## config.mk

```make
export PLATFORM = asap7
export DESIGN_NAME = snake_pattern_monitor
export DESIGN_NICKNAME = d
export VERILOG_FILES = /design/src/rtl/snake_pattern_monitor.sv
export SDC_FILE = /design/constraint.sdc
export NUM_CORES = 1
export LEC_CHECK = 0
export BUFFER_PORTS_ARGS = -buffer_cell BUFx4_ASAP7_75t_R
export CELL_PAD_IN_SITES_DETAIL_PLACEMENT = 0
export CELL_PAD_IN_SITES_GLOBAL_PLACEMENT = 2
export CORE_ASPECT_RATIO = 1.25
export CORE_MARGIN = 1
export CORE_UTILIZATION = 36
export CORNER = BC
export DETAILED_ROUTE_END_ITERATION = 7
export PLACE_DENSITY = 0.77
export SYNTH_ARGS = -nofsm -noshare
export SYNTH_HDL_FRONTEND = slang
export SYNTH_SLANG_ARGS = --single-unit
```

## constraint.sdc

```tcl
# times in ps, capacitances in fF
create_clock -name clk -period 279 [get_ports clk]
set_input_delay 27.9 -clock clk [delete_from_list [all_inputs] [get_ports clk]]
set_output_delay 27.9 -clock clk [all_outputs]
set_load 1 [all_outputs]
```

## src/rtl/snake_pattern_monitor.sv

```systemverilog
// snake_pattern_monitor
// Watches the 8-bit snake LED pattern bus, decodes each pattern to its step
// index and locks onto the 10-step sequence. Steps 4/7, 5/8 and 6/9 share
// bus values, so the step is resolved from the expected next position rather
// than from the value alone. Reports out-of-order patterns, bus stalls, an
// error count and a count of completed sequences.

module snake_pattern_monitor #(
  parameter int TIMEOUT = 33554432,  // cycles without a bus change before lock is dropped
  parameter int TO_W    = 26         // idle counter width, must hold TIMEOUT
) (
  input  logic       clk,
  input  logic       reset,
  input  logic [7:0] pat_in,
  output logic       locked,
  output logic [3:0] step,
  output logic       err_seq,
  output logic       err_timeout,
  output logic [7:0] err_count,
  output logic [7:0] cycle_count
);

  typedef enum logic {
    ST_HUNT   = 1'b0,
    ST_LOCKED = 1'b1
  } state_t;

  localparam logic [7:0]      PAT_STEP0 = 8'b0001_1111;
  localparam logic [TO_W-1:0] IDLE_LAST = TO_W'(TIMEOUT - 1);

  // Bus value the generator drives for a given step; 0x00 for anything else,
  // which never matches because 0x00 is not a legal pattern.
  function automatic logic [7:0] f_pattern(input logic [3:0] s);
    logic [7:0] v;
    case (s)
      4'd0:    v = 8'b0001_1111;
      4'd1:    v = 8'b1110_0101;
      4'd2:    v = 8'b0011_1011;
      4'd3:    v = 8'b1100_1101;
      4'd4:    v = 8'b0111_0011;
      4'd5:    v = 8'b1000_1111;
      4'd6:    v = 8'b1011_0101;
      4'd7:    v = 8'b0111_0011;
      4'd8:    v = 8'b1000_1111;
      4'd9:    v = 8'b1011_0101;
      default: v = 8'h00;
    endcase
    return v;
  endfunction

  state_t          r_state, w_state_next;
  logic [7:0]      r_pat_d1, r_pat_d2;
  logic [TO_W-1:0] r_idle, w_idle_next;
  logic [3:0]      r_step, w_step_next;
  logic            r_err_seq, w_err_seq_next;
  logic            r_err_timeout, w_err_timeout_next;
  logic [7:0]      r_err_count, w_err_count_next;
  logic [7:0]      r_cycle_count, w_cycle_count_next;

  logic            w_chg;
  logic [3:0]      w_exp;
  logic            w_exp_match;
  logic [7:0]      w_err_count_inc;

  // A new bus value shows up as a difference across the two-stage pipe.
  assign w_chg           = (r_pat_d1 != r_pat_d2);
  assign w_exp           = (r_step == 4'd9) ? 4'd0 : r_step + 4'd1;
  assign w_exp_match     = (r_pat_d1 == f_pattern(w_exp));
  assign w_err_count_inc = (r_err_count == 8'hFF) ? 8'hFF : r_err_count + 8'd1;

  // Input pipe: two register stages on the observed bus.
  always_ff @(posedge clk) begin
    if (reset) begin
      r_pat_d1 <= 8'h00;
      r_pat_d2 <= 8'h00;
    end else begin
      r_pat_d1 <= pat_in;
      r_pat_d2 <= r_pat_d1;
    end
  end

  // State, counters and registered outputs.
  always_ff @(posedge clk) begin
    if (reset) begin
      r_state       <= ST_HUNT;
      r_idle        <= '0;
      r_step        <= 4'd0;
      r_err_seq     <= 1'b0;
      r_err_timeout <= 1'b0;
      r_err_count   <= 8'h00;
      r_cycle_count <= 8'h00;
    end else begin
      r_state       <= w_state_next;
      r_idle        <= w_idle_next;
      r_step        <= w_step_next;
      r_err_seq     <= w_err_seq_next;
      r_err_timeout <= w_err_timeout_next;
      r_err_count   <= w_err_count_next;
      r_cycle_count <= w_cycle_count_next;
    end
  end

  // Next-state logic: hunt for step 0, then follow the sequence; a bus change
  // takes priority over a stall timeout landing on the same cycle.
  always_comb begin
    w_state_next       = r_state;
    w_idle_next        = r_idle;
    w_step_next        = r_step;
    w_err_seq_next     = 1'b0;
    w_err_timeout_next = 1'b0;
    w_err_count_next   = r_err_count;
    w_cycle_count_next = r_cycle_count;

    case (r_state)
      ST_HUNT: begin
        w_idle_next = '0;
        w_step_next = 4'd0;
        if (w_chg && (r_pat_d1 == PAT_STEP0)) begin
          w_state_next = ST_LOCKED;
        end
      end

      ST_LOCKED: begin
        if (w_chg) begin
          w_idle_next = '0;
          if (w_exp_match) begin
            w_step_next = w_exp;
            if (w_exp == 4'd0) begin
              w_cycle_count_next = r_cycle_count + 8'd1;
            end
          end else begin
            w_err_seq_next   = 1'b1;
            w_err_count_next = w_err_count_inc;
            w_step_next      = 4'd0;
            // A stray step-0 pattern resynchronises instead of dropping lock.
            if (r_pat_d1 != PAT_STEP0) begin
              w_state_next = ST_HUNT;
            end
          end
        end else if (r_idle == IDLE_LAST) begin
          w_err_timeout_next = 1'b1;
          w_err_count_next   = w_err_count_inc;
          w_state_next       = ST_HUNT;
          w_step_next        = 4'd0;
          w_idle_next        = '0;
        end else begin
          w_idle_next = r_idle + TO_W'(1);
        end
      end

      default: begin
        w_state_next = ST_HUNT;
        w_idle_next  = '0;
        w_step_next  = 4'd0;
      end
    endcase
  end

  assign locked      = (r_state == ST_LOCKED);
  assign step        = r_step;
  assign err_seq     = r_err_seq;
  assign err_timeout = r_err_timeout;
  assign err_count   = r_err_count;
  assign cycle_count = r_cycle_count;

endmodule

```

==> results of run 1 <==
## area by class of cell
class / instances / area (sq um)
multi-input cells: 236 / 24.8
well taps: 92 / 2.68
repair buffers: 64 / 6.24
fillers: 652 / 69.9
clock buffers: 13 / 1.34
flip-flops and latches: 65 / 19.0
inverters: 33 / 1.50
## metal layers
| layer | wire length, um | track usage, % | vias up |
|---|---|---|---|
| M4 | 31 | 1.83 | 29 |
| M5 | 22 | 1.97 | 0 |
| M2 | 323 | 11.9 | 1661 |
| M7 | 0 | 0 | - |
| M1 | - | - | 1311 |
| M3 | 430 | 12.8 | 73 |
| M6 | 0 | 0 | 0 |
## metrics by stage
stage	power (mW)	area, sq um
2_1_floorplan	0.392	46.3
3_3_place_gp	0.401	53.6
3_5_place_dp	0.401	53.6
4_1_cts	0.621	55.5
5_1_grt	0.632	55.5
6_report	0.615	55.5
## cell families after synthesis
logic type                Yosys count
buffers and inverters              46
xor gates and xnor gates           19
and+or+nand+nor                   163
DFF                                65
AOI/OAI and AO/OA                  54
## sequential cells by signal, summed over array words and instances, names as in the netlist
register / flops
r_idle: 26
err_count: 8
r_pat_d2: 8
locked: 1
r_pat_d1: 8
err_seq: 1
err_timeout: 1
step: 4
cycle_count: 8
## report_power, final
group	switching (mW)	leakage [nW]	internal [mW]	total, mW
combinational	0.0137	26.0	0.0204	0.0342
sequential	0.00325	10.7	0.354	0.357
clock	0.117	0.989	0.107	0.224
## cell usage after synthesis (2+ instances only)
library cell and count:
AND2x2 23, AND3x1 31, AND4x1 6, AND5x1 3, AO21x1 11, AO221x1 2, AO31x2 2, AO32x1 2
AOI21x1 4, AOI22x1 2, BUFx2 9, BUFx3 3, DFFHQNx1 65, INVx1 30, INVx2 2, NAND2x1 24
NOR2x1 18, NOR3x1 3, OA211x2 8, OA21x2 5, OAI21x1 12, OAI22x1 2, OR2x2 16, OR3x1 20
OR3x2 2, OR3x4 3, OR4x1 8, OR5x1 3, XNOR2x2 14, XOR2x2 5
## worst paths after layout
kind / slack [ps] / endpoint / depth (start not counted) / from
worst max-delay path: 8 / cycle_count[7] / 10 / step[1]
worst max register to register: 8 / cycle_count[7] / 10 / step[1]
worst min-delay path: 7 / cycle_count[5] / 2 / reset
worst min register to register: 42 / err_count[7] / 1 / err_count[7]
## cells in the final DEF (no fill, tap or decap), drive strengths merged, types with 2 or more instances in the layout
master	Yosys	layout
AND2	23	23
AO31	2	2
OAI22	2	2
NAND2	24	24
XOR2	5	5
AO21	11	11
OR5	4	4
BUF	13	77
INV	33	33
AND3	31	31
AO221	2	2
OA211	8	8
NOR3	3	3
OA21	5	5
AND4	6	6
DFFHQN	65	65
AOI22	2	2
OR2	17	17
OR3	25	25
AO32	2	2
NOR2	18	18
OAI21	12	12
AOI21	4	4
AND5	3	3
OR4	9	9
XNOR2	14	14
## what timing repair did
item,4_1_cts,5_1_grt
hold buffers,8,0
setup buffers,0,0
hold endpoints to repair,8,0
==> impl_metrics.yaml, run 1 <==
synth:
  synthFlopType: "DFFHQNx1"
  synth_cells: 347
  synth.top_cell.area_share_pct: 41.0
  synth-xor-area-share_pct: 6.58
  async_flop_share_pct: 0
  synth_seq_area_share_pct: 41.0
  synth_comb_area_leader: "simple AND/OR/NAND/NOR gates"
  ys_seq_elements: 65
  synth_top_cell_by_area: "DFFHQNx1"
  netlist_top_cells_area: "DFFHQNx1 41%, AND3x1 5.9%, XNOR2x2 4.9%"
  synth_fa_ha_area_share_pct: 0
  syn_area_per_cell_sq_um: 0.133
  syn-num-nets: 357
  synth_cell_type_count: 39
  syn-cell-area_sq_um: 46.3
  synth-compound-area-share_pct: 14.2
  yosysWarningCount: 1
  synth_simple_gate_area_share_pct: 32.7
floorplan:
  rows: 46
  die_h_um: 14.7
  num_io_pins: 33
  start_util_pct: 36.9
  dieArea_sq_um: 178
  core_sq_um: 125
  die_w_um: 12.1
global_route:
  grt.overflow.total: 0
  first_global_vias: 3090
  grt_max_degree: 24
  grt_pass1_wl_um: 1380
  track_usage_pct: 5.89
clock_tree:
  ctsRootBufferMaster: "BUFx4"
  cts-buffers-inserted: 9
  numClockSinks: 65
  clock_latency_ps: 45
  tritoncts: "built"
  cts_resized: 0
  htree_levels: 3
  clk_pin_slew_worst_paths_ps: 16
  clk_path_buf_depth: 2
timing:
  fin_skew_ps: 2.69
  worst_pin_slew_ps: 116
  maxSlewHeadroom_pct: 63.9
  finalSetupViolations: 0
  drv_slew: 0
  rsz0062_at_grt: "no"
  max_freq_mhz: 3690
  final_hold_viol_count: 0
  setup_ws_ps: 8.24
  hold_slack_ps: 7.49
  min_period_ps: 271
  fin_crit_sh_pct: 97.0
  final.setup.tns_ps: 0
critical_path:
  path_cells: "BUFx6f > OR3x1 > AND2x2 > XNOR2x2 > OA21x2 > AND5x1 > NAND2x1 > BUFx3 > OR5x1 > OAI21x1"
  crit_fanout: 11
  critPathBufInv: 2
  crit_family: "simple AND/OR/NAND/NOR gates"
  path_class: "reg2reg"
  worstSetupStartpointType: "register"
  arrival_ps: 308
  worstPathRequired_ps: 316
  cp_slowest_cell: "DFFHQNx1"
  cp-end-kind: "register"
  critPathMaxStageDelay_ps: 51
route:
  drtIter0Drc: 96
  vias: 3074
  routed_via_density: 6.11
  wl_per_cell_um: 1.60
  first_pass_iters: 2
  final_antenna_net_count: 0
  drcViolationCount: 0
  drt-total-wl_um: 807
finish:
  antenna_cells: 0
  layout-drive-gt1-share_pct: 39.4
  syn_to_final_growth_pct: 19.9
  instances_no_fill: 503
  fin_util_pct: 44.2
  design.final.nets: 419
place:
  placedCellCount: 482
  numPortBuffers: 32
  dpl.hpwl_um: 622
  dp_slack_ps: 6.25
  gp_congestion: 0.521
worst_hold_path:
  hp-class: "in2reg"
outcome:
  outcome: "completed"
run:
  drv_cap: 0
pwr:
  power_density_nw_per_um2: 11100
  p_leak_nw: 37.7
  ir_worst_vdd_uv: 4320
Note: power is estimated with default switching activity, not from simulation.
==> inputs of run 2 (changes only) <==
- RECOVER_POWER: not set -> 100
==> run 2 against run 1 <==
Against the previous run: via count is 0.16% lower; critical path depth decreased by 1; cell area fell by 0.58%; critical endpoint is now cycle_count[0]; largest cell class unchanged; non-clock buffer count is the same; combinational power fell by 2%; sequential cell count is the same; total power decreased by 0.13%.
==> impl_metrics.yaml, run 2 (synthesized netlist as in run 1, its figures left out) <==
route:
  routed_via_density: 6.10
  first_pass_iters: 2
  m3_length_um: 430
  m4WireLength_um: 32
  vias: 3069
  wl_per_cell_um: 1.61
  drcViolationCount: 0
  drt-total-wl_um: 809
  final_antenna_net_count: 0
  top_layer: "M5"
  drtIter0Drc: 81
  drt-m2-wl_um: 324
worst_hold_path:
  hp-class: "in2reg"
pwr:
  power_frac_clock_pct: 36.5
  ir_worst_vdd_uv: 4340
  intPower_uw: 480
  p_leak_nw: 36.9
  share_comb_of_total_power_pct: 5.4
  power_density_nw_per_um2: 11100
  sw_frac_of_total_pct: 21.8
  seqPwrFrac_pct: 58.1
  power_switching_uw: 134
place:
  placedCellCount: 482
  dpl.hpwl_um: 622
  gp_congestion: 0.521
  numPortBuffers: 32
timing:
  worst_pin_slew_ps: 119
  fin_skew_ps: 2.69
  min_period_ps: 271
  final.setup.tns_ps: 0
  max_freq_mhz: 3690
  final_hold_viol_count: 0
  maxSlewHeadroom_pct: 62.9
  fin_crit_sh_pct: 97.1
  drv_slew: 0
  finalSetupViolations: 0
  rsz0062_at_grt: "no"
finish:
  design.final.nets: 419
  syn_to_final_growth_pct: 19.2
  final_common_cell: "DFFHQNx1"
  largest_register: "r_idle"
  final_cell_mix: "65 x DFFHQNx1, 40 x BUFx4, 31 x AND3x1, 30 x INVx1, 24 x NAND2x1"
  largest_register_ffs: 26
  layout-drive-gt1-share_pct: 39.4
  instances_no_fill: 503
  antenna_cells: 0
critical_path:
  rrSetupSlack_ps: 8
  path_class: "reg2reg"
  reg2regPathDepth: 9
  cp-end-kind: "register"
  worstPathRequired_ps: 316
  crit_fanout: 9
  worstSetupStartpointType: "register"
  reg2reg_to: "cycle_count[0]"
  r2r_start: "step[2]"
  endpoint: "cycle_count[0]"
  arrival_ps: 308
  crit_path_start: "step[2]"
clock_tree:
  ctsRootBufferMaster: "BUFx4"
  clk_path_buf_depth: 2
  tritoncts: "built"
  cts_hold_buf: 8
  numClockSinks: 65
  cts_resized: 0
  cts-buffers-inserted: 9
  clock_latency_ps: 45
  htree_levels: 3
  clk_pin_slew_worst_paths_ps: 15
  cts_setup_buffers: 0
run:
  drv_cap: 0
global_route:
  track_usage_pct: 5.89
  grt_pass1_wl_um: 1380
  grt_max_degree: 24
  first_global_vias: 3090
  grt.overflow.total: 0
floorplan:
  core_sq_um: 125
  die_w_um: 12.1
  dieArea_sq_um: 178
  rows: 46
  start_util_pct: 36.9
  num_io_pins: 33
  die_h_um: 14.7
outcome:
  outcome: "completed"
run 2: changes by cell type in the layout (fill, tap and decap cells not counted):
cell    delta
BUFx2     +13
BUFx3     -10
BUFx4      -1
BUFx6f     -2
run 2: final cells by class:
type	instances	area, sq um
repair buffers	64	5.92
fillers	659	70.3
well taps	92	2.68
multi-input cells	236	24.8
clock buffers	13	1.34
inverters	33	1.50
flip-flops and latches	65	19.0
run 2: critical path, cell delays in order (launching register included):
cell      delay, ps
DFFHQNx1         59
BUFx2            27
INVx2            14
AND3x1           17
AO21x1           17
AOI22x1          11
AND5x1           40
AND3x1           35
XNOR2x2          26
AND2x2           14
run 2: worst min-delay path by stage:
stage / start / endpoint / slack [ps] / cells past startpoint
after floorplan: pat_in[0] / r_pat_d1[0] / 30 / 1
after global placement: err_count[7] / err_count[7] / 41 / 1
after detailed placement: err_count[7] / err_count[7] / 42 / 1
after CTS: reset / err_count[7] / 6 / 2
after global routing: pat_in[4] / r_pat_d1[4] / 8 / 3
final: pat_in[5] / r_pat_d1[5] / 10 / 3
run 2: through the flow:
step	utilization, %	instance area [sq um]	hold slack (ps)	power (mW)	setup WS, ps
2_1_floorplan	-	46.3	30.1	0.392	-6.09
3_3_place_gp	42.7	53.6	41.2	0.401	6.81
3_5_place_dp	42.7	53.6	41.6	0.401	6.25
4_1_cts	44.2	55.5	5.94	0.621	8.95
5_1_grt	44.0	55.2	7.79	0.631	2.43
6_report	44.0	55.2	10.3	0.614	8.04
run 2: power groups by stage:
| stage | combinational [mW] | clock, mW | sequential (mW) |
|---|---|---|---|
| global placement | 0.0320 | 0 | 0.369 |
| global route | 0.0351 | 0.240 | 0.357 |
| floorplan | 0.0222 | 0 | 0.370 |
| detailed placement | 0.0322 | 0 | 0.369 |
| finish | 0.0334 | 0.224 | 0.357 |
| CTS | 0.0346 | 0.229 | 0.357 |
run 2: metal layers:
metal / GRT usage, % / up-vias
M1: - / 1311
M2: 11.9 / 1654
M3: 12.8 / 75
M4: 1.83 / 29
M5: 1.97 / 0
M6: 0 / 0
M7: 0 / -
